The PDK used here is ASAP7 with modified .lib files: the timing, capacitance and power values were changed, while the .lef, .gds and wire RC files are unchanged. All results below are for the modified .lib, and differ from what the original PDK gives.

$ cat config.mk
export PLATFORM = asap7
export DESIGN_NAME = cpu_bus_dma
export DESIGN_NICKNAME = d
export VERILOG_FILES = /design/src/rtl/cpu_bus_dma.sv
export SDC_FILE = /design/constraint.sdc
export NUM_CORES = 1
export LEC_CHECK = 0
export ABC_AREA = 1
export BC_NLDM_LIB_FILES = /design/modified/asap7sc7p5t_AO_RVT_FF_nldm_211120.lib /design/modified/asap7sc7p5t_INVBUF_RVT_FF_nldm_220122.lib /design/modified/asap7sc7p5t_OA_RVT_FF_nldm_211120.lib /design/modified/asap7sc7p5t_SIMPLE_RVT_FF_nldm_211120.lib /design/modified/asap7sc7p5t_SEQ_RVT_FF_nldm_220123.lib
export BUFFER_PORTS_ARGS = -buffer_cell BUFx3_ASAP7_75t_R
export CORE_UTILIZATION = 25
export CORNER = BC
export CTS_BUF_LIST = BUFx4_ASAP7_75t_R
export DETAILED_ROUTE_END_ITERATION = 10
export SLEW_MARGIN = 0
export SYNTH_ARGS = -nofsm -noshare
export SYNTH_HDL_FRONTEND = slang
export SYNTH_SLANG_ARGS = --single-unit
$ cat constraint.sdc
# times in ps, capacitances in fF
create_clock -name i_clk -period 548 [get_ports i_clk]
set_input_delay 54.8 -clock i_clk [delete_from_list [all_inputs] [get_ports i_clk]]
set_output_delay 54.8 -clock i_clk [all_outputs]
set_load 2 [all_outputs]
$ cat src/rtl/cpu_bus_dma.sv
// cpu_bus_dma: multi-channel DMA bus master for the CPU-side bus.
//
// Halts the 6502 through RDY, waits for a read cycle, takes the bus and moves
// bytes as READ/WRITE pairs, then hands the bus back with a one-cycle done
// pulse for the finished channel. Channel 0 has the highest priority, and a
// granted channel always runs to completion.
//
// Ports:
//   i_clk, i_reset_n       clock (rising edge), synchronous active-low reset
//   i_start[NUM_CH]        per-channel start strobe (ignored while busy)
//   i_src_addr/i_dst_addr  packed per-channel start addresses
//   i_len                  packed per-channel byte counts (0 = no bus cycles)
//   i_dst_fixed            per-channel: destination address does not advance
//   i_cpu_rw               CPU rw output; the halt takes effect on a read cycle
//   i_data                 bus read data
//   o_rw/o_address/o_data  bus drive while owned
//   o_bus_en               DMA owns the bus
//   o_cpu_halt             pull CPU RDY low
//   o_busy, o_done         per-channel pending/active flags and done pulse
//
// Optional build macro CPU_BUS_DMA_ALIGN_EN adds an ALIGN state between HALT
// and READ so the first READ lands on an even cycle of a free-running parity bit.
module cpu_bus_dma #(
    parameter int ADDR_W = 16,
    parameter int DATA_W = 8,
    parameter int NUM_CH = 2,
    parameter int LEN_W  = 9
) (
    input  logic                     i_clk,
    input  logic                     i_reset_n,
    input  logic [NUM_CH-1:0]        i_start,
    input  logic [NUM_CH*ADDR_W-1:0] i_src_addr,
    input  logic [NUM_CH*ADDR_W-1:0] i_dst_addr,
    input  logic [NUM_CH*LEN_W-1:0]  i_len,
    input  logic [NUM_CH-1:0]        i_dst_fixed,
    input  logic                     i_cpu_rw,
    input  logic [DATA_W-1:0]        i_data,
    output logic                     o_rw,
    output logic [ADDR_W-1:0]        o_address,
    output logic [DATA_W-1:0]        o_data,
    output logic                     o_bus_en,
    output logic                     o_cpu_halt,
    output logic [NUM_CH-1:0]        o_busy,
    output logic [NUM_CH-1:0]        o_done
);

    localparam int CH_W = (NUM_CH > 1) ? $clog2(NUM_CH) : 1;

    typedef enum logic [2:0] {
        S_IDLE  = 3'd0,
        S_HALT  = 3'd1,
`ifdef CPU_BUS_DMA_ALIGN_EN
        S_ALIGN = 3'd2,
`endif
        S_READ  = 3'd3,
        S_WRITE = 3'd4,
        S_DONE  = 3'd5
    } state_t;

    state_t state_reg, state_next;

    // Per-channel latched configuration, exposed as arrays for the grant mux.
    logic [NUM_CH-1:0] busy_vec;
    logic [NUM_CH-1:0] clear_vec;
    logic [NUM_CH-1:0] cfg_fixed;
    logic [ADDR_W-1:0] cfg_src [NUM_CH];
    logic [ADDR_W-1:0] cfg_dst [NUM_CH];
    logic [LEN_W-1:0]  cfg_len [NUM_CH];

    // Working copy of the granted channel.
    logic [CH_W-1:0]   ch_reg;
    logic [ADDR_W-1:0] src_reg;
    logic [ADDR_W-1:0] dst_reg;
    logic [LEN_W-1:0]  rem_reg;
    logic              fixed_reg;
    logic [DATA_W-1:0] byte_reg;

    // Last driven bus values, held while the bus is not owned.
    logic [ADDR_W-1:0] addr_last_reg;
    logic [DATA_W-1:0] data_last_reg;

    logic              grant_valid;
    logic [CH_W-1:0]   grant_ch;

`ifdef CPU_BUS_DMA_ALIGN_EN
    logic parity_reg;

    always_ff @(posedge i_clk) begin
        if (!i_reset_n) begin
            parity_reg <= 1'b0;
        end else begin
            parity_reg <= ~parity_reg;
        end
    end
`endif

    genvar gi;
    generate
        for (gi = 0; gi < NUM_CH; gi++) begin : g_ch
            logic              busy_ch_reg;
            logic [ADDR_W-1:0] src_ch_reg;
            logic [ADDR_W-1:0] dst_ch_reg;
            logic [LEN_W-1:0]  len_ch_reg;
            logic              fixed_ch_reg;

            // A start while busy (including the done cycle) is dropped.
            always_ff @(posedge i_clk) begin
                if (!i_reset_n) begin
                    busy_ch_reg  <= 1'b0;
                    src_ch_reg   <= '0;
                    dst_ch_reg   <= '0;
                    len_ch_reg   <= '0;
                    fixed_ch_reg <= 1'b0;
                end else if (i_start[gi] && !busy_ch_reg) begin
                    busy_ch_reg  <= 1'b1;
                    src_ch_reg   <= i_src_addr[gi*ADDR_W +: ADDR_W];
                    dst_ch_reg   <= i_dst_addr[gi*ADDR_W +: ADDR_W];
                    len_ch_reg   <= i_len[gi*LEN_W +: LEN_W];
                    fixed_ch_reg <= i_dst_fixed[gi];
                end else if (clear_vec[gi]) begin
                    busy_ch_reg  <= 1'b0;
                end
            end

            assign clear_vec[gi] = (state_reg == S_DONE) && (ch_reg == CH_W'(gi));
            assign busy_vec[gi]  = busy_ch_reg;
            assign cfg_src[gi]   = src_ch_reg;
            assign cfg_dst[gi]   = dst_ch_reg;
            assign cfg_len[gi]   = len_ch_reg;
            assign cfg_fixed[gi] = fixed_ch_reg;
        end
    endgenerate

    // Lowest-index pending channel wins.
    always_comb begin
        grant_valid = 1'b0;
        grant_ch    = '0;
        for (int i = NUM_CH - 1; i >= 0; i--) begin
            if (busy_vec[i]) begin
                grant_valid = 1'b1;
                grant_ch    = CH_W'(i);
            end
        end
    end

    // State register
    always_ff @(posedge i_clk) begin
        if (!i_reset_n) begin
            state_reg <= S_IDLE;
        end else begin
            state_reg <= state_next;
        end
    end

    // Next-state logic
    always_comb begin
        state_next = state_reg;
        case (state_reg)
            S_IDLE: begin
                if (grant_valid) begin
                    state_next = (cfg_len[grant_ch] == '0) ? S_DONE : S_HALT;
                end
            end
            S_HALT: begin
                // RDY only stalls the 6502 on a read cycle.
                if (i_cpu_rw) begin
`ifdef CPU_BUS_DMA_ALIGN_EN
                    state_next = S_ALIGN;
`else
                    state_next = S_READ;
`endif
                end
            end
`ifdef CPU_BUS_DMA_ALIGN_EN
            S_ALIGN: begin
                // Next cycle is even when the current parity is odd.
                if (parity_reg) begin
                    state_next = S_READ;
                end
            end
`endif
            S_READ:  state_next = S_WRITE;
            S_WRITE: state_next = (rem_reg > LEN_W'(1)) ? S_READ : S_DONE;
            S_DONE:  state_next = S_IDLE;
            default: state_next = S_IDLE;
        endcase
    end

    // Transfer datapath
    always_ff @(posedge i_clk) begin
        if (!i_reset_n) begin
            ch_reg        <= '0;
            src_reg       <= '0;
            dst_reg       <= '0;
            rem_reg       <= '0;
            fixed_reg     <= 1'b0;
            byte_reg      <= '0;
            addr_last_reg <= '0;
            data_last_reg <= '0;
        end else begin
            case (state_reg)
                S_IDLE: begin
                    if (grant_valid) begin
                        ch_reg    <= grant_ch;
                        src_reg   <= cfg_src[grant_ch];
                        dst_reg   <= cfg_dst[grant_ch];
                        rem_reg   <= cfg_len[grant_ch];
                        fixed_reg <= cfg_fixed[grant_ch];
                    end
                end
                S_READ: begin
                    byte_reg      <= i_data;
                    addr_last_reg <= src_reg;
                end
                S_WRITE: begin
                    addr_last_reg <= dst_reg;
                    data_last_reg <= byte_reg;
                    src_reg       <= src_reg + ADDR_W'(1);
                    if (!fixed_reg) begin
                        dst_reg <= dst_reg + ADDR_W'(1);
                    end
                    rem_reg       <= rem_reg - LEN_W'(1);
                end
                default: begin
                end
            endcase
        end
    end

    // Output logic
    always_comb begin
        o_rw       = 1'b1;
        o_address  = addr_last_reg;
        o_data     = data_last_reg;
        o_bus_en   = 1'b0;
        o_cpu_halt = 1'b0;
        o_busy     = busy_vec;
        o_done     = '0;
        case (state_reg)
            S_HALT: begin
                o_cpu_halt = 1'b1;
            end
`ifdef CPU_BUS_DMA_ALIGN_EN
            S_ALIGN: begin
                o_cpu_halt = 1'b1;
            end
`endif
            S_READ: begin
                o_cpu_halt = 1'b1;
                o_bus_en   = 1'b1;
                o_address  = src_reg;
            end
            S_WRITE: begin
                o_cpu_halt = 1'b1;
                o_bus_en   = 1'b1;
                o_rw       = 1'b0;
                o_address  = dst_reg;
                o_data     = byte_reg;
            end
            S_DONE: begin
                o_done[ch_reg] = 1'b1;
            end
            default: begin
            end
        endcase
    end

endmodule
$ cat asap7_excerpts/config.mk
# Some lines of asap7/config.mk
# A value set with ?= is a default, which the design's own settings replace.
export DONT_USE_CELLS          = *x1p*_ASAP7* *xp*_ASAP7*
export DONT_USE_CELLS          += SDF* ICG*
export PLACE_DENSITY ?= 0.60
export MIN_ROUTING_LAYER       ?= M2
export MIN_CLK_ROUTING_LAYER   ?= M4
export MAX_ROUTING_LAYER       ?= M7
$ cat asap7_excerpts/tech.lef
# Some lines of asap7/lef/asap7_tech_1x_201209.lef
LAYER M2
  TYPE ROUTING ;
  DIRECTION HORIZONTAL ;
  WIDTH 0.018 ;
  PITCH 0.045 0.036 ;
END M2
LAYER M3
  TYPE ROUTING ;
  DIRECTION VERTICAL ;
  PITCH 0.036 ;
  WIDTH 0.018 ;
END M3
LAYER M4
  TYPE ROUTING ;
  DIRECTION HORIZONTAL ;
  PITCH 0.048 ;
  WIDTH 0.024 ;
END M4
LAYER M5
  TYPE ROUTING ;
  DIRECTION VERTICAL ;
  PITCH 0.048 ;
  WIDTH 0.024 ;
END M5
LAYER M6
  TYPE ROUTING ;
  DIRECTION HORIZONTAL ;
  PITCH 0.064 ;
  WIDTH 0.032 ;
END M6
LAYER M7
  TYPE ROUTING ;
  DIRECTION VERTICAL ;
  PITCH 0.064 ;
  WIDTH 0.032 ;
  TYPE ROUTING ;
  DIRECTION VERTICAL ;
END M7
# Some lines of asap7/lef/asap7sc7p5t_28_R_1x_220121a.lef
SITE asap7sc7p5t
  CLASS CORE ;
  SIZE 0.054 BY 0.270 ;
END asap7sc7p5t
$ cat asap7_excerpts/setRC.tcl
# Some lines of asap7/setRC.tcl
# kohm/um and fF/um, for estimates until the routed wires are extracted.
set_layer_rc -layer M2 -resistance 4.62311E-02 -capacitance 1.84542E-01
set_layer_rc -layer M3 -resistance 3.63251E-02 -capacitance 1.53955E-01
set_layer_rc -layer M4 -resistance 2.03083E-02 -capacitance 1.89434E-01
set_layer_rc -layer M5 -resistance 1.93005E-02 -capacitance 1.71593E-01
set_layer_rc -layer M6 -resistance 1.18619E-02 -capacitance 1.76146E-01
set_layer_rc -layer M7 -resistance 1.25311E-02 -capacitance 1.47030E-01
set_wire_rc -signal -resistance 3.23151E-02 -capacitance 1.73323E-01
set_wire_rc -clock -resistance 5.13971E-02 -capacitance 1.44549E-01
$ cat asap7_excerpts/modified/cells.lib
/* modified .lib (not the original values) */
/* Excerpt of the modified library that the flow read. Cells: for some kinds of gate, the type with
   the most total area after synthesis of run 1. It also covers part of the worst setup path after
   layout of run 1. Some of that path's arcs have their delay table, with only the index points near
   the path's slews and loads. The other tables are samples, cut to their first index points. All
   files have the units and conditions of the first. Other cells, attributes and tables are omitted.
   */
/* /design/modified/asap7sc7p5t_AO_RVT_FF_nldm_211120.lib (modified) */
library (asap7sc7p5t_AO_RVT_FF_nldm_211120) {
  delay_model : table_lookup;
  capacitive_load_unit (1,ff);
  leakage_power_unit : "1pW";
  time_unit : "1ps";
  voltage_unit : "1V";
  nom_voltage : 0.77;
  lu_table_template (delay_template_7x7_x1) {
    variable_1 : input_net_transition;
    variable_2 : total_output_net_capacitance;
  }
  power_lut_template (power_template_7x7_x1) {
    variable_1 : input_transition_time;
    variable_2 : total_output_net_capacitance;
  }
  cell (AOI21x1_ASAP7_75t_R) {
    area : 0.11664;
    leakage_power () {
      value : 28.2774;
    }
    pin (Y) {
      direction : output;
      function : "(!A1 * !B) + (!A2 * !B)";
      timing () {
        related_pin : "A1";
        timing_sense : negative_unate;
        timing_type : combinational;
        cell_rise (delay_template_7x7_x1) {
          index_1 ("5, 10");
          index_2 ("0.36, 0.72");
          values ( \
            "7.34081, 8.61538", \
            "8.49727, 9.91419" \
          );
        }
      }
      internal_power () {
        related_pin : "B";
        when : "(!A1 * !A2)";
        rise_power (power_template_7x7_x1) {
          index_1 ("5, 10");
          index_2 ("0.36, 0.72");
          values ( \
            "0.344288, 0.349357", \
            "0.338494, 0.341306" \
          );
        }
      }
    }
    pin (A1) {
      direction : input;
      capacitance : 1.07862;
      rise_capacitance : 1.06425;
      fall_capacitance : 1.07862;
    }
    pin (A2) {
      direction : input;
      capacitance : 0.9481;
      rise_capacitance : 0.947291;
      fall_capacitance : 0.9481;
    }
    pin (B) {
      direction : input;
      capacitance : 1.08021;
      rise_capacitance : 1.08021;
      fall_capacitance : 1.07804;
    }
  }
}
/* /design/modified/asap7sc7p5t_INVBUF_RVT_FF_nldm_220122.lib (modified) */
library (asap7sc7p5t_INVBUF_RVT_FF_nldm_211120) {
  lu_table_template (delay_template_7x7_x1) {
    variable_1 : input_net_transition;
    variable_2 : total_output_net_capacitance;
  }
  cell (BUFx2_ASAP7_75t_R) {
    area : 0.0729;
    leakage_power () {
      value : 32.1821;
    }
    pin (Y) {
      direction : output;
      function : "A";
    }
    pin (A) {
      direction : input;
      capacitance : 0.438552;
      rise_capacitance : 0.438552;
      fall_capacitance : 0.438297;
    }
  }
  cell (BUFx3_ASAP7_75t_R) {
    area : 0.08748;
    pin (Y) {
      direction : output;
      function : "A";
      timing () {
        related_pin : "A";
        timing_sense : positive_unate;
        timing_type : combinational;
        cell_rise (delay_template_7x7_x1) {
          index_1 ("20, 40");
          index_2 ("1.44, 2.88, 5.76");
          values ( \
            "15.8255, 17.495, 20.3944", \
            "19.397, 21.1285, 24.0605" \
          );
        }
      }
    }
    pin (A) {
      direction : input;
      capacitance : 0.52707;
      rise_capacitance : 0.526958;
      fall_capacitance : 0.52707;
    }
  }
  cell (INVx1_ASAP7_75t_R) {
    area : 0.04374;
    leakage_power () {
      value : 12.068;
    }
    pin (Y) {
      direction : output;
      function : "!A";
    }
    pin (A) {
      direction : input;
      capacitance : 0.663205;
      rise_capacitance : 0.663168;
      fall_capacitance : 0.663205;
    }
  }
  cell (INVx4_ASAP7_75t_R) {
    area : 0.08748;
    pin (Y) {
      direction : output;
      function : "!A";
      timing () {
        related_pin : "A";
        timing_sense : negative_unate;
        timing_type : combinational;
        cell_fall (delay_template_7x7_x1) {
          index_1 ("20, 40, 80");
          index_2 ("11.52, 23.04");
          values ( \
            "21.1343, 31.4167", \
            "27.3936, 40.2763", \
            "35.0939, 52.4756" \
          );
        }
      }
    }
    pin (A) {
      direction : input;
      capacitance : 2.5155;
      rise_capacitance : 2.5155;
      fall_capacitance : 2.51192;
    }
  }
}
/* /design/modified/asap7sc7p5t_OA_RVT_FF_nldm_211120.lib (modified) */
library (asap7sc7p5t_OA_RVT_FF_nldm_211120) {
  lu_table_template (delay_template_7x7_x1) {
    variable_1 : input_net_transition;
    variable_2 : total_output_net_capacitance;
  }
  cell (OA211x2_ASAP7_75t_R) {
    area : 0.11664;
    leakage_power () {
      value : 40.6519;
    }
    pin (Y) {
      direction : output;
      function : "(A1 * B * C) + (A2 * B * C)";
    }
    pin (A1) {
      direction : input;
      capacitance : 0.465403;
      rise_capacitance : 0.46151;
      fall_capacitance : 0.465403;
    }
    pin (A2) {
      direction : input;
      capacitance : 0.49056;
      rise_capacitance : 0.490258;
      fall_capacitance : 0.49056;
    }
    pin (B) {
      direction : input;
      capacitance : 0.375835;
      rise_capacitance : 0.375835;
      fall_capacitance : 0.37005;
    }
    pin (C) {
      direction : input;
      capacitance : 0.384644;
      rise_capacitance : 0.384644;
      fall_capacitance : 0.377662;
    }
  }
  cell (OAI21x1_ASAP7_75t_R) {
    area : 0.11664;
    pin (Y) {
      direction : output;
      function : "(!A1 * !A2) + (!B)";
      timing () {
        related_pin : "A2";
        timing_sense : negative_unate;
        timing_type : combinational;
        cell_rise (delay_template_7x7_x1) {
          index_1 ("20, 40, 80, 160");
          index_2 ("0.72, 1.44");
          values ( \
            "14.5526, 17.533", \
            "18.1794, 21.8189", \
            "23.6015, 28.1098", \
            "31.995, 37.6703" \
          );
        }
      }
    }
    pin (A1) {
      direction : input;
      capacitance : 1.06572;
      rise_capacitance : 1.06572;
      fall_capacitance : 1.05343;
    }
    pin (A2) {
      direction : input;
      capacitance : 0.927871;
      rise_capacitance : 0.926745;
      fall_capacitance : 0.927871;
    }
    pin (B) {
      direction : input;
      capacitance : 1.18585;
      rise_capacitance : 1.18531;
      fall_capacitance : 1.18585;
    }
  }
}
/* /design/modified/asap7sc7p5t_SIMPLE_RVT_FF_nldm_211120.lib (modified) */
library (asap7sc7p5t_SIMPLE_RVT_FF_nldm_250407) {
  lu_table_template (delay_template_7x7) {
    variable_1 : input_net_transition;
    variable_2 : total_output_net_capacitance;
  }
  power_lut_template (power_template_7x7) {
    variable_1 : input_transition_time;
    variable_2 : total_output_net_capacitance;
  }
  cell (AND2x2_ASAP7_75t_R) {
    area : 0.08748;
    cell_leakage_power : 33.8141;
    leakage_power () {
      value : 33.8141;
    }
    pin (Y) {
      direction : output;
      function : "(A * B)";
      timing () {
        related_pin : "B";
        timing_sense : positive_unate;
        timing_type : combinational;
        cell_rise (delay_template_7x7) {
          index_1 ("160, 320");
          index_2 ("2.88, 5.76");
          values ( \
            "29.1186, 32.8947", \
            "34.483, 38.5661" \
          );
        }
      }
    }
    pin (A) {
      direction : input;
      capacitance : 0.452422;
      rise_capacitance : 0.452422;
      fall_capacitance : 0.443389;
    }
    pin (B) {
      direction : input;
      capacitance : 0.461609;
      rise_capacitance : 0.460911;
      fall_capacitance : 0.461609;
    }
  }
  cell (NAND2x1_ASAP7_75t_R) {
    area : 0.08748;
    cell_leakage_power : 40.1625;
    leakage_power () {
      value : 40.1625;
    }
    pin (Y) {
      direction : output;
      function : "(!A) + (!B)";
      timing () {
        related_pin : "A";
        timing_sense : negative_unate;
        timing_type : combinational;
        cell_rise (delay_template_7x7) {
          index_1 ("20, 40, 80");
          index_2 ("23.04, 46.08");
          values ( \
            "67.0007, 123.303", \
            "73.5517, 129.901", \
            "86.7479, 143.088" \
          );
        }
      }
      internal_power () {
        related_pin : "B";
        rise_power (power_template_7x7) {
          index_1 ("5, 10, 20");
          index_2 ("0.72, 1.44");
          values ( \
            "0.300431, 0.328468", \
            "0.274011, 0.298336", \
            "0.26467, 0.279222" \
          );
        }
      }
    }
    pin (A) {
      direction : input;
      capacitance : 0.809235;
      rise_capacitance : 0.809235;
      fall_capacitance : 0.783983;
    }
    pin (B) {
      direction : input;
      capacitance : 0.810412;
      rise_capacitance : 0.809205;
      fall_capacitance : 0.810412;
    }
  }
  cell (NOR2x1_ASAP7_75t_R) {
    area : 0.08748;
    cell_leakage_power : 24.7714;
    leakage_power () {
      value : 24.7714;
    }
    pin (Y) {
      direction : output;
      function : "(!A * !B)";
      timing () {
        related_pin : "A";
        timing_sense : negative_unate;
        timing_type : combinational;
        cell_rise (delay_template_7x7) {
          index_1 ("5, 10");
          index_2 ("0.72, 1.44, 2.88");
          values ( \
            "8.3746, 10.7062, 15.2666", \
            "9.87886, 12.2849, 16.8681" \
          );
        }
      }
    }
    pin (A) {
      direction : input;
      capacitance : 1.1657;
      rise_capacitance : 1.12644;
      fall_capacitance : 1.1657;
    }
    pin (B) {
      direction : input;
      capacitance : 1.18148;
      rise_capacitance : 1.18148;
      fall_capacitance : 1.17939;
    }
  }
  cell (OR2x2_ASAP7_75t_R) {
    area : 0.08748;
    cell_leakage_power : 69.4194;
    leakage_power () {
      value : 69.4194;
    }
    pin (Y) {
      direction : output;
      function : "(A) + (B)";
      timing () {
        related_pin : "A";
        timing_sense : positive_unate;
        timing_type : combinational;
        cell_rise (delay_template_7x7) {
          index_1 ("5, 10");
          index_2 ("1.44, 2.88, 5.76");
          values ( \
            "15.8549, 18.4693, 23.0781", \
            "17.5873, 20.1949, 24.8123" \
          );
        }
      }
    }
    pin (A) {
      direction : input;
      capacitance : 0.62579;
      rise_capacitance : 0.612047;
      fall_capacitance : 0.62579;
    }
    pin (B) {
      direction : input;
      capacitance : 0.623526;
      rise_capacitance : 0.623526;
      fall_capacitance : 0.622903;
    }
  }
}
/* /design/modified/asap7sc7p5t_SEQ_RVT_FF_nldm_220123.lib (modified) */
library (asap7sc7p5t_SEQ_RVT_FF_nldm_220123) {
  lu_table_template (delay_template_7x7) {
    variable_1 : input_net_transition;
    variable_2 : total_output_net_capacitance;
  }
  power_lut_template (passive_power_template_7x1) {
    variable_1 : input_transition_time;
  }
  cell (DFFHQNx1_ASAP7_75t_R) {
    area : 0.2916;
    leakage_power () {
      value : 75.349;
    }
    pin (QN) {
      direction : output;
      function : "IQN";
      timing () {
        related_pin : "CLK";
        timing_sense : non_unate;
        timing_type : rising_edge;
        cell_rise (delay_template_7x7) {
          index_1 ("10, 20, 40, 80");
          index_2 ("5.76, 11.52");
          values ( \
            "53.7414, 69.8725", \
            "56.3467, 72.4633", \
            "60.0927, 76.209", \
            "64.9671, 81.0732" \
          );
        }
      }
    }
    pin (CLK) {
      direction : input;
      capacitance : 0.51679;
      rise_capacitance : 0.512275;
      fall_capacitance : 0.51679;
      internal_power () {
        when : "(!D * !QN)";
        fall_power (passive_power_template_7x1) {
          index_1 ("5, 10");
          values ( \
            "0.795632, 0.78921" \
          );
        }
      }
    }
    pin (D) {
      direction : input;
      capacitance : 0.615136;
      rise_capacitance : 0.615136;
      fall_capacitance : 0.613063;
    }
    ff (IQN,IQNN) {
      clocked_on : "CLK";
      next_state : "!D";
    }
  }
}
(results with the modified .lib)
# After elaboration in Yosys (flattened, before gate mapping)
# Cells that the tools add are included.
[op_classes]
reduce_logical = 18
n_lt_le_gt_ge = 5
n_eq_ne = 7
n_addsub = 3
n_bitwise = 2
muxes = 38
[ops]
columns = ["op", "n"]
rows = [
  ["two-way mux 16 bit", 9],
  ["one-hot mux 16 bit (2 select lines)", 3],
  ["two-way mux 9 bit", 4],
  ["adder 16 x 1 -> 16 bit, second input constant", 2],
  ["one-hot mux 9 bit (2 select lines)", 1],
  ["two-way mux 1 bit", 13],
  ["two-way mux 3 bit", 4],
  ["one-hot mux 3 bit (4 select lines)", 1],
  ["> comparator 9 x 1 -> 1 bit, second input constant", 1],
  ["zero test 9 bit", 1],
  ["subtractor 9 x 1 -> 9 bit, second input constant", 1],
  ["two-way mux 8 bit", 1],
  ["== test 3 bit, second input constant", 2],
  ["inequality test 2 bit, second input constant", 3],
  ["AND reduction 2 bit", 3],
  ["nonzero test 2 bit", 3],
  ["logical AND 1 bit", 5],
  ["< comparator 1 x 2 -> 1 bit, second input constant", 2],
  ["== test 3 x 1 -> 1 bit, second input constant", 1],
  ["== test 3 x 2 -> 1 bit, second input constant", 1],
  ["zero test 3 bit", 1],
  ["AND reduction 3 bit", 1],
  ["OR reduction 3 bit", 1],
  [">= comparator 2 bit, second input constant", 1],
  ["other kinds (7)", 8],
]
[totals]
output_inout_bits = 31
input_bits = 97
reg_bits = 164
wordCells = 92

# Longest topological paths before layout
# Gate-level depths: netlist of run 1.
[logic_depth]
depth_word = 10
ltp_mapped = 10
depth_no_buf = 8

# Worst setup path before layout of run 1
# Ideal clock, no wire load.
[synth_path]
path_type = "register to output"
startpoint = "reg state_reg[0]"
endpoint = "out o_address[6]"
required_ps = 493.2
path_stages_with_launch = 8
t_arrival_ps = 149.8
slack_ps = 343.4
path_buffers = 2
cell_sequence = "DFFHQNx1 NOR2x1 NAND2x1 BUFx4f INVx4 BUFx4f AOI21x1 OAI21x1"
[synth_between]
elab_chain_cells = 2
elab_cells_between_ends = 3
cone_classes = "2 x eq/ne; 1 x mux"
[synth_lines]
columns = ["item", "line_no", "rtl"]
rows = [
  ["start: declaration", "60", "state_t state_reg, state_next;"],
  ["start signal: assignment", "151", "state_reg <= state_next;"],
  ["== test 3 bit or == test 3 x 2 -> 1 bit (tied branches)", "239", "case (state_reg)"],
  ["one-hot mux 16 bit (2 select lines) *", "--", ""],
  ["end: declaration", "39", "output logic [ADDR_W-1:0] o_address,"],
]
# Every way passes the cells marked *; elsewhere a longest branch is shown, timed or not.

# Worst setup path in the final report of run 1
[layout_path]
startpoint = "reg state_reg[2]"
endpoint = "out o_address[12]"
# Same word-level chain as after synthesis.

# Use of the excerpt's cells after synthesis of run 1
[synth_cells_by_type]
columns = ["cell", "n", "total_area_um2"]
rows = [
  ["DFFHQNx1", 164, 47.822],
  ["NAND2x1", 223, 19.508],
  ["AOI21x1", 97, 11.314],
  ["BUFx2", 140, 10.206],
  ["OA211x2", 84, 9.798],
  ["AND2x2", 74, 6.474],
  ["OAI21x1", 51, 5.949],
  ["NOR2x1", 46, 4.024],
  ["INVx1", 58, 2.537],
  ["BUFx3", 14, 1.225],
  ["OR2x2", 3, 0.262],
  ["INVx4", 2, 0.175],
  ["types not in the excerpt (13)", 162, 17.671],
  ["all cells", 1118, 136.965],
]

# Worst setup path after layout of run 1, arc by arc
# Loads are pin plus wire capacitance. Wire resistance can move a delay away from a plain table lookup.
[layout_path_start]
path_type = "register to output"
launch_clock_arrival_ps = 57.4
[layout_path_arcs]
columns = ["cell", "arc", "edge_in_out", "input_wire_delay_ps", "input_slew_ps", "load_cap_fF", "arc_delay_ps", "out_arrival_ps"]
rows = [
  ["DFFHQNx1", "CLK->QN", "rise->rise", 0.0, 24.4, 6.67, 59.5, 116.9],
  ["INVx4", "A->Y", "rise->fall", 0.5, 49.0, 17.20, 33.6, 150.9],
  ["NAND2x1", "A->Y", "fall->rise", 2.7, 53.6, 31.75, 96.7, 250.4],
  ["AND2x2", "B->Y", "rise->rise", 2.4, 192.7, 2.91, 30.2, 282.9],
  ["INVx3", "A->Y", "rise->fall", 0.2, 13.8, 19.40, 28.2, 311.3],
  ["OAI21x1", "A2->Y", "fall->rise", 4.7, 57.7, 1.26, 23.6, 339.6],
  ["BUFx3", "A->Y", "rise->rise", 0.1, 28.0, 2.14, 18.0, 357.7],
]
[layout_capture]
t_arrival_ps = 357.9
required_ps = 493.2
slack_ps = 135.3

(results with the modified .lib)
==> summary.md, run 1 <==
| Metric | Value |
|---|---|
| Cell area after layout | 146 um^2 |
| Mean post-synth cell area | 0.123 um^2 |
| Sequential area share after synthesis | between 30% and 40% |
| Clock Sinks | 164 |
| Synth area leaders | DFFHQNx1 35%, NAND2x1 14%, AOI21x1 8.3% |
| Clock latency on the worst-skew pair | 65 ps |
| Lkg Pwr | 0.0405 uW |
| DR iter-0 viols | 173 |
| Diodes inserted | 0 |
| Vias in the first global route | 8,242 |
| WP depth | 6 |
| Fin util | 27.0% |
| Num ports | 128 |
| Share of the synthesized area in the top cell type | a little over a third |
| Filler Cell Count | between 2,000 and 2,500 |
| Min-delay worst type | in -> reg |
| Die W | about 25 um |
| Pin count of the biggest net entering global routing | 101 |
| PD cells | 13,200 nW/um^2 |
| Via density | between 6 and 7 |
| Global route total overflow | 0 |
| CP peak stage delay | just under 100 ps |
| Share of layout cells above drive strength 1 | 31.7% |
| Drt first pass iters | 3 |
| R2R cell count | 6 |
| Top post-synthesis cells by count | 223 x NAND2x1, 164 x DFFHQNx1, 140 x BUFx2 |
| CP startpoint | state_reg[2] |
| Hold buffers post-CTS | 0 |
| Yosys cell types | 25 |
| Worst-path fanout max | 29 |
| Final Skew | ~11 ps |
| Die area | approximately 650 um^2 |
| Final Hold Fails | 0 |
| Top FF cell, synth | DFFHQNx1 |
| Final Worst Setup Slack | 135 ps |
| Ys Warns | 1 |
| Placed Cells incl. Taps | 1,258 |
| FFs w/ async S/R, synth | 0% |
| FMAX | approximately 2400 MHz |
| Critical Path RT | 493 ps |
| Reg clk slew, reported paths | 25 ps |
| Syn Inst Count | roughly 1,100 |
| Bufs and invs on worst path | 3 |
| R2R Path End | dst_reg[15] |
| Mapped Area | 137 um^2 |
| Setup tns final | 0 ps |
| Clock buffer count from CTS | 17 |
| Worst path top cell family by delay | simple AND/OR/NAND/NOR gates |
| Routed via count | 8,927 |
| Worst IR Drop VDD | 4.01 mV |
| Dpl cell area | 141 um^2 |
| Clock Tree Buf Depth | 2 |
| Critical Path End Type | output pin |
| Yosys reg bits | 164 |
| Post-CTS sizing | 0 |
| Critical path class | reg -> out |
| HPWL Detailed | 2230 um |
| Nets | 1,202 |
| Drt total wl | a little over 3000 um |
| Clock tree from TritonCTS | built |
| Wire length of the first global-routing pass | 4650 um |
| Syn Nets | between 1,000 and 1,500 |
| Global Route Usage Sum | 5.92% |
| Cells along the critical path | INVx4 -> NAND2x1 -> AND2x2 -> INVx3 -> OAI21x1 -> BUFx3 |
| CP Capture Point | o_address[12] |
| Area Growth Syn to Fin | 6.62% |
| Buffers on Ports | ~130 |
| Area of the core | 542 um^2 |
| ANT nets after route | 0 |
| M2 Wirelength | about 1400 um |
| Remaining DRCs | 0 |
| M3 wire length | 1400 um |
| H-tree lvl count | 4 |
| Startpoint Class | flip-flop |
| GP Congestion | 0.547 |
| Max cap viols | 0 |
| Critical Path AT | 358 ps |
| Post-route non-filler standard cell count | 1,290 |
| Wire per inst | 2.37 um |
| Cell with the most instances after synthesis | NAND2x1 |
| Tmin final | 413 ps |
| Headroom to the max-slew limit | 25.6% |
| Worst Max-Slew Pin Slew | 238 ps |
| R2R setup slack | approximately 240 ps |
| Pre-CTS setup slack | between 150 and 200 ps |
| Final worst-path cycle share | between 70% and 80% |
| Core Rows | 86 |
| Critical-path top delay cell | NAND2x1 |
| Synth area leader | DFFHQNx1 |
| Post CTS Setup Buffer Count | 0 |
| Worst r2r src | state_reg[2] |
| Die height | 25.4 um |
| Initial core utilization | 25.3% |
| Root buffer cell | BUFx4 |
| Final slew viol count | 0 |
| RSZ-0062 raised after global routing | false |
| Outcome | completed |
| DR WL M4 | 201 um |
| Final setup vio count | 0 |
placed cells by master (no fill, tap or decap), drive strengths merged:
cell type    n
OR2          3
BUF        150
AND3        48
DFFHQN     164
INV         68
OAI21       51
AOI21       97
AND2        74
OA21        22
NAND3       32
AOI22        6
AND4         5
CKINVDC      8
OA211       84
NOR2        46
NAND2      224
AO21        36
routing by layer:
layer,vias up,part of all wire [%],GRT usage (%)
M4,84,6.6,2.12
M2,4910,45,14.2
M1,3589,-,-
M3,344,46,10.8
M6,0,0,0
M7,-,0,0
M5,0,2.8,1.88
stage by stage:
step                hold slack, ps  power, uW
floorplan                     40.9       1520
global placement              43.1       1590
detailed placement            43.6       1600
CTS                           11.7       1950
global route                  4.09       2010
finish                        14.3       1930
how the worst min path moves through the flow:
stage	cells past startpoint	startpoint	endpoint	slack (ps)
finish	2	i_dst_addr[25]	g_ch[1].dst_ch_reg[9]	14
global route	2	i_dst_addr[25]	g_ch[1].dst_ch_reg[9]	4
CTS	2	i_len[3]	g_ch[0].len_ch_reg[3]	12
detailed placement	2	rem_reg[6]	rem_reg[6]	44
global placement	2	rem_reg[6]	rem_reg[6]	43
floorplan	2	rem_reg[6]	rem_reg[6]	41
report_power, final:
part	internal, uW	switching, uW
Combinational	454	424
Clock	158	203
Sequential	626	69.5
layout make-up:
class	count	area, um^2	share of cell area [%]
multi-input cells	728	73.7	50.5
flip-flops and latches	164	47.8	32.7
repair buffers	132	11.5	7.91
well taps	172	5.02	3.43
clock inverters	14	3.22	2.21
inverters	62	2.89	1.98
clock buffers	18	1.84	1.26
cells by family (layout without fill, tap and decap cells):
family	Yosys count	in the layout	synth area share [%]
and+or+nand+nor	432	432	29.4
AOI/OAI and AO/OA	296	296	24.3
buffers and inverters	226	226	11.4
DFF	164	164	34.9
Note: power is estimated with default switching activity, not from simulation.
==> run 2: changes to the inputs <==
ABC_AREA = 0   (was 1)
clock period = 395 ps   (was 548 ps; I/O delays follow)
(results with the modified .lib)
==> run 2 against run 1 <==
Total power down 3.6%; final area is 3.4% lower; clock-buffer cell count did not move; sequential cell count unchanged; first-iteration DRC count increased by 49%; clock power grew 31%; combinational power decreased by 39%; area after synthesis is 7.1% lower; wire length grew 3.5%; sequential share of layout area grew 1.2 points; critical path depth unchanged; critical path type unchanged.
==> summary.md, run 2 <==
| Metric | Value |
|---|---|
| Cells along the critical path | INVx1 -> BUFx3 -> OR3x1 -> NAND2x2 -> OAI21x1 -> BUFx3 |
| FFs w/ async S/R, synth | 0% (unchanged) |
| Pin count of the biggest net entering global routing | 72 (-29%) |
| Final slew viol count | 0 (unchanged) |
| CP dominant cell by count | BUFx3 |
| Nets | 1,151 (-4.2%) |
| Mapped Area | 127 um^2 (-7.1%) |
| Num ports | 128 (unchanged) |
| Root buffer cell | BUFx4 |
| Yosys cell types | 37 (+48%) |
| Area share of and/or/nand/nor cells after synthesis | 22.2% (-7.2 points) |
| Clock Sinks | 164 (unchanged) |
| Final setup vio count | 0 (unchanged) |
| Critical path class | reg -> out |
| Share of layout cells above drive strength 1 | 44.3% (+13 points) |
| Outcome | completed |
| Synth area leader | DFFHQNx1 |
| Setup tns final | 0 ps (unchanged) |
| DR iter-0 viols | 257 (+49%) |
| ANT nets after route | 0 (unchanged) |
| Area Growth Syn to Fin | 10.9% |
| Mean post-synth cell area | 0.127 um^2 (+4.0%) |
| Pre-CTS setup slack | 80.7 ps (-118 ps) |
| Clock buffer count from CTS | 17 (unchanged) |
| Buffers on Ports | 127 (unchanged) |
| Int Pwr | 1320 uW (+6.6%) |
| Synth area leaders | DFFHQNx1 38%, BUFx2 11%, OA211x2 9.4% |
| Clock latency on the worst-skew pair | 59 ps (-6 ps) |
| Cell with the most instances after synthesis | BUFx2 |
| Headroom to the max-slew limit | 53.8% (+28 points) |
| Placed Cells incl. Taps | 1,112 (-12%) |
| Critical Path RT | 356 ps (-138 ps) |
| Most frequent cells in the layout | 164 x DFFHQNx1, 139 x BUFx3, 121 x NAND2x1 |
| Clock power share | 25.3% (+6.6 points) |
| Worst path top cell family by delay | simple AND/OR/NAND/NOR gates |
| Sequential area share after synthesis | 37.6% (+2.7 points) |
| Final Worst Setup Slack | 23.6 ps (-112 ps) |
| GP Congestion | 0.544 (-0.60%) |
| Dpl cell area | 130 um^2 (-7.5%) |
| Startpoint Class | flip-flop |
| Clock tree from TritonCTS | built |
| Tmin final | roughly 370 ps |
| Top FF cell, synth | DFFHQNx1 |
| H-tree lvl count | 4 (unchanged) |
| CP peak stage delay | 64 ps (-33 ps) |
| RSZ-0062 raised after global routing | false |
| Drt first pass iters | 5 (+2) |
| Clock Tree Buf Depth | 2 (unchanged) |
| M3 Use GR | 11.1% (+0.24 points) |
| Remaining DRCs | 0 (unchanged) |
| Reg clk slew, reported paths | 21 ps (-3 ps) |
| Lkg Pwr | 0.0380 uW (-6.1%) |
| Initial core utilization | 25.2% (-0.082 points) |
| Combinational group share of total power | 28.9% (-16 points) |
| Final worst-path cycle share | 94.0% |
| Share of the synthesized area in the top cell type | 37.6% (+2.7 points) |
| Fin util | 27.9% (+0.99 points) |
| Via density | 7.47 (+7.9%) |
| Vias in the first global route | 8,129 (-1.4%) |
| Syn Inst Count | 998 (-11%) |
| Critical Path AT | 332 ps (-26 ps) |
| Syn Nets | 1,095 (-9.9%) |
| Complex-gate fraction of the synthesized area | 27.8% (+3.5 points) |
| Yosys reg bits | 164 (unchanged) |
| Final Skew | 4.14 ps (-7.13 ps) |
| Global Route M4 Usage | 2.50% (+0.37 points) |
| Adder-Cell Fraction of Synth Area | 0% (unchanged) |
| Drt total wl | 3170 um (+3.5%) |
| Die W | 24.6 um (-3.4%) |
| Worst Max-Slew Pin Slew | 148 ps (-90.1 ps) |
| Die area | 603 um^2 (-6.6%) |
| Final Hold Fails | 0 (unchanged) |
| Wire length of the first global-routing pass | 4670 um (+0.32%) |
| Diodes inserted | 0 (unchanged) |
| Top post-synthesis cells by count | 188 x BUFx2, 164 x DFFHQNx1, 123 x NAND2x1 |
| Cell area after layout | 141 um^2 (-3.4%) |
| FMAX | 2690 MHz |
| Post-route non-filler standard cell count | 1,233 (-4.4%) |
| Core Rows | 83 (-3.5%) |
| Worst-path fanout max | 20 (-31%) |
| Sw Pwr | 546 uW (-22%) |
| GR M2 Demand/Resource | 15.6% (+1.5 points) |
| Critical Path End Type | output pin |
| Max cap viols | 0 (unchanged) |
| Wire per inst | 2.57 um (+8.3%) |
| Gr busiest metal | M2 |
| Ys Warns | 1 (unchanged) |
| XOR/XNOR Fraction of Synth Area | 0% (unchanged) |
| Critical-path top delay cell | DFFHQNx1 |
| Bufs and invs on worst path | 3 (unchanged) |
| Most common cell after layout, fill and taps aside | DFFHQNx1 |
| Switching share of total power | 29.3% (-6.8 points) |
| PD cells | 13,200 nW/um^2 (-0.15%) |
| HPWL Detailed | 2250 um (+1.1%) |
| Routed via count | 9,208 (+3.1%) |
| Area of the core | 505 um^2 (-6.8%) |
| Die height | 24.6 um (-3.4%) |
| Global Route Usage Sum | 6.32% (+0.40 points) |
| Largest family of logic cells by synthesized area | compound AO/OA/AOI/OAI gates |
| Global route total overflow | 0 (unchanged) |
| Share of power burned in registers | 45.7% (+9.8 points) |
| Worst IR Drop VDD | 3.07 mV (-24%) |
| Min-delay worst type | in -> reg |
## run 2: cell families (layout without fill, tap and decap cells)
family,after synthesis,after routing
buffers and inverters,225,294
AO/OA/AOI/OAI,301,301
AND/OR/NAND/NOR,308,308
flip-flops,164,164
## run 2: worst reg2reg max path, delay by kind of cell, from the launching register on
| family | cells | stage delay [ps] |
|---|---|---|
| buf+inv | 2 | 86 |
| compound gates | 3 | 77 |
| simple gates | 2 | 67 |
| flops | 1 | 54 |
## run 2: repair_timing
action                     4_1_cts  5_1_grt
setup endpoints to repair        0       16
setup buffers                    0        0
hold endpoints to repair        35       54
gates resized for setup          0        1
hold buffers                    35       54
## run 2: per-layer routing
layer  part of all wire [%]  vias to the layer above  routed length, um
M1                        -                     3560                  -
M4                      7.4                       98                236
M3                       44                      482               1410
M7                        0                        -                  0
M6                        0                        0                  0
M2                       45                     5068               1420
M5                      3.3                        0                104
## run 2: final timing paths
check / start / end / slack [ps] / cells after the start
worst max-delay path: state_reg[2] / o_address[1] / 24 / 6
worst min-delay path: i_dst_fixed[1] / g_ch[1].fixed_ch_reg / 7 / 2
worst max register to register: state_reg[1] / src_reg[2] / 99 / 7
worst min register to register: fixed_reg / fixed_reg / 44 / 1
## run 2: power groups by stage
stage	Combinational [uW]	Sequential (uW)	Clock, uW
final	539	853	473
after global placement	509	881	0
after floorplan	499	855	0
after detailed placement	512	880	0
after CTS	523	853	481
after global routing	562	858	501
## run 2: layout make-up
cell class                 instances  area (um^2)
fill                            2211          364
clock inverter                    14         2.27
timing repair buffer             231         19.1
multi-input combinational        609         63.8
tap                              166         4.84
inverter                          31         1.39
clock buffer                      18         1.84
sequential                       164         47.8
## run 2: through the flow
step | hold slack (ps) | power, uW
after detailed placement | 43.7 | 1390
final | 7.14 | 1870
after global routing | 0.264 | 1920
after floorplan | 40.6 | 1350
after CTS | 0.0190 | 1860
after global placement | 43.6 | 1390
==> run 3: changes to the inputs <==
==> constraint.sdc (replaced) <==
# times in ps, capacitances in fF
create_clock -name i_clk -period 395 [get_ports i_clk]
set_input_delay 79 -clock i_clk [delete_from_list [all_inputs] [get_ports i_clk]]
set_output_delay 79 -clock i_clk [all_outputs]
set_load 2 [all_outputs]
(results with the modified .lib)
==> run 3 against run 2 <==
Register-to-register slack better by 3 ps; final area shrank 5.2%; first-iteration DRC count decreased by 4.7%; via count is 3.6% lower; sequential power grew 0.9%; non-clock buffer count is 86 lower; combinational power shrank 4.1%; critical path type unchanged.
==> summary.md, run 3 (synthesis results as in run 2) <==
| Metric | Value |
|---|---|
| Remaining DRCs | 0 (unchanged) |
| Clock buffer count from CTS | 17 (unchanged) |
| Clock tree from TritonCTS | built |
| Tmin final | 376 ps (+4.89 ps) |
| Drt total wl | 3300 um (+4.2%) |
| Nets | 1,065 (-7.5%) |
| Clock Sinks | 164 (unchanged) |
| Bufs and invs on worst path | 5 (+2) |
| R2R setup slack | 102 ps (+3 ps) |
| Critical Path RT | 316 ps (-39 ps) |
| Critical-path top delay cell | DFFHQNx2 |
| Hold buffers post-CTS | 0 (-100%) |
| Most frequent cells in the layout | 163 x DFFHQNx1, 141 x BUFx3, 121 x NAND2x1 |
| Most common cell after layout, fill and taps aside | DFFHQNx1 |
| Wire per inst | 2.88 um (+12%) |
| Cells along the critical path | INVx2 -> BUFx3 -> AND2x4 -> INVx3 -> BUFx10 -> AOI21x1 -> BUFx3 |
| Num ports | 128 (unchanged) |
| Die W | 24.6 um (unchanged) |
| Worst Max-Slew Pin Slew | 139 ps (-8.80 ps) |
| FMAX | 2660 MHz (-1.3%) |
| Hold Path End | fixed_reg |
| Via density | 7.75 (+3.7%) |
| Worst path top cell family by delay | buffers and inverters |
| CP peak stage delay | 53 ps (-11 ps) |
| DR iter-0 viols | 245 (-4.7%) |
| RSZ-0062 raised after global routing | false |
| R2R cell count | 7 (unchanged) |
| Critical Path End Type | output pin |
| Worst r2r src | state_reg[2] |
| GP Congestion | 0.553 (+1.7%) |
| Routed via count | 8,878 (-3.6%) |
| Lkg Pwr | 0.0368 uW (-3.3%) |
| Share of layout cells above drive strength 1 | 39.6% (-4.7 points) |
| Wire length of the first global-routing pass | 4790 um (+2.7%) |
| Critical Path AT | 297 ps (-35 ps) |
| Filler Cell Count | 2,237 (+1.2%) |
| HPWL Detailed | 2380 um (+5.8%) |
| Root buffer cell | BUFx4 |
| Clock Tree Buf Depth | 2 (unchanged) |
| Buffers on Ports | 127 (unchanged) |
| Final slew viol count | 0 (unchanged) |
| Outcome | completed |
| Clock latency on the worst-skew pair | 58 ps (about the same) |
| Max cap viols | 0 (unchanged) |
| Critical path class | reg -> out |
| Final Skew | 3.66 ps (-0.477 ps) |
| CP dominant cell by count | BUFx3 |
| Diodes inserted | 0 (unchanged) |
| Placed Cells incl. Taps | 1,112 (unchanged) |
| Startpoint Class | flip-flop |
| Pin count of the biggest net entering global routing | 68 (-5.6%) |
| PD cells | 13,600 nW/um^2 (+2.6%) |
| Worst IR Drop VDD | 2.31 mV (-25%) |
| Post-route non-filler standard cell count | 1,146 (-7.1%) |
| Area Growth Syn to Fin | 5.16% |
| Vias in the first global route | 7,846 (-3.5%) |
| Initial core utilization | 25.2% (unchanged) |
| Final Hold Fails | 0 (unchanged) |
| Setup tns final | 0 ps (unchanged) |
| R2R Path End | dst_reg[14] |
| Area of the core | 505 um^2 (unchanged) |
| Die height | 24.6 um (unchanged) |
| Die area | 603 um^2 (unchanged) |
| Reg clk slew, reported paths | 20 ps (about the same) |
| Drt first pass iters | 4 (-1) |
| Worst-path fanout max | 42 (+110%) |
| Final setup vio count | 0 (unchanged) |
| Global Route Usage Sum | 6.59% (+0.27 points) |
| H-tree lvl count | 4 (unchanged) |
| Headroom to the max-slew limit | 56.5% (+2.8 points) |
| Core Rows | 83 (unchanged) |
| ANT nets after route | 0 (unchanged) |
| Hold_sp | fixed_reg |
| Min-delay worst type | reg -> reg |
| Hold Crit Depth | 1 (-1) |
| Global route total overflow | 0 (unchanged) |
| Final worst-path cycle share | 95.3% (+1.2 points) |
-- run 3: changes by cell type in the layout (fill, tap and decap cells not counted) --
cell,delta
BUFx3,+2
INVx3,+1
INVx4,+1
CKINVDCx8,-1
INVx1,-1
BUFx10,+1
BUFx2,-89
DFFHQNx2,+1
INVx5,-1
DFFHQNx1,-1
INVx2,+4
CKINVDCx6p67,-1
INVx6,-1
CKINVDCx5p33,-2
-- run 3: per-layer routing --
layer	vias to the layer above	track usage [%]	routed length [um]
M1	3387	-	-
M2	4916	17.0	1530
M5	0	2.25	123
M4	93	2.83	286
M7	-	0	0
M3	482	10.6	1360
M6	0	0	0
-- run 3: worst max path at each step --
stage	cells after the start	slack, ps	end	start
after detailed placement	7	60	o_data[0]	state_reg[2]
final	7	19	o_data[5]	state_reg[2]
after floorplan	8	129	o_address[13]	state_reg[2]
after global routing	7	11	o_data[5]	state_reg[2]
after global placement	7	61	o_data[4]	state_reg[2]
after CTS	7	0.7	o_data[0]	state_reg[2]
-- run 3: report_power, final --
part	switching, uW	internal (uW)
clock network	242	194
logic	212	305
registers	75.5	786
-- run 3: per-stage QoR --
| step | util, % | instance area, um^2 | hold slack [ps] | total power (uW) | setup slack (ps) |
|---|---|---|---|---|---|
| 3_5_place_dp | 25.9 | 130 | 44.3 | 1400 | 59.6 |
| 2_1_floorplan | - | 127 | 40.6 | 1350 | 129 |
| 6_report | 26.5 | 134 | 44.6 | 1820 | 18.7 |
| 5_1_grt | 26.5 | 134 | 37.3 | 1870 | 11.2 |
| 4_1_cts | 26.4 | 133 | 39.4 | 1820 | 0.711 |
| 3_3_place_gp | 25.9 | 130 | 44.4 | 1400 | 61.5 |
-- run 3: area by class of cell --
class                      count  area (um^2)  share of cell area (%)
tap                          166         4.84                    3.62
timing repair buffer         145         13.0                    9.70
inverter                      31         1.40                    1.05
clock buffer                  18         1.84                    1.37
sequential                   164         47.8                    35.8
multi-input combinational    609         63.8                    47.7
clock inverter                13         1.08                   0.807
-- run 3: timing repair --
| item | in CTS | in global routing |
|---|---|---|
| gates resized for setup | 2 | 2 |
| endpoints found under the setup margin | 25 | 26 |
| cloned | 0 | 0 |
| setup buffers | 0 | 3 |
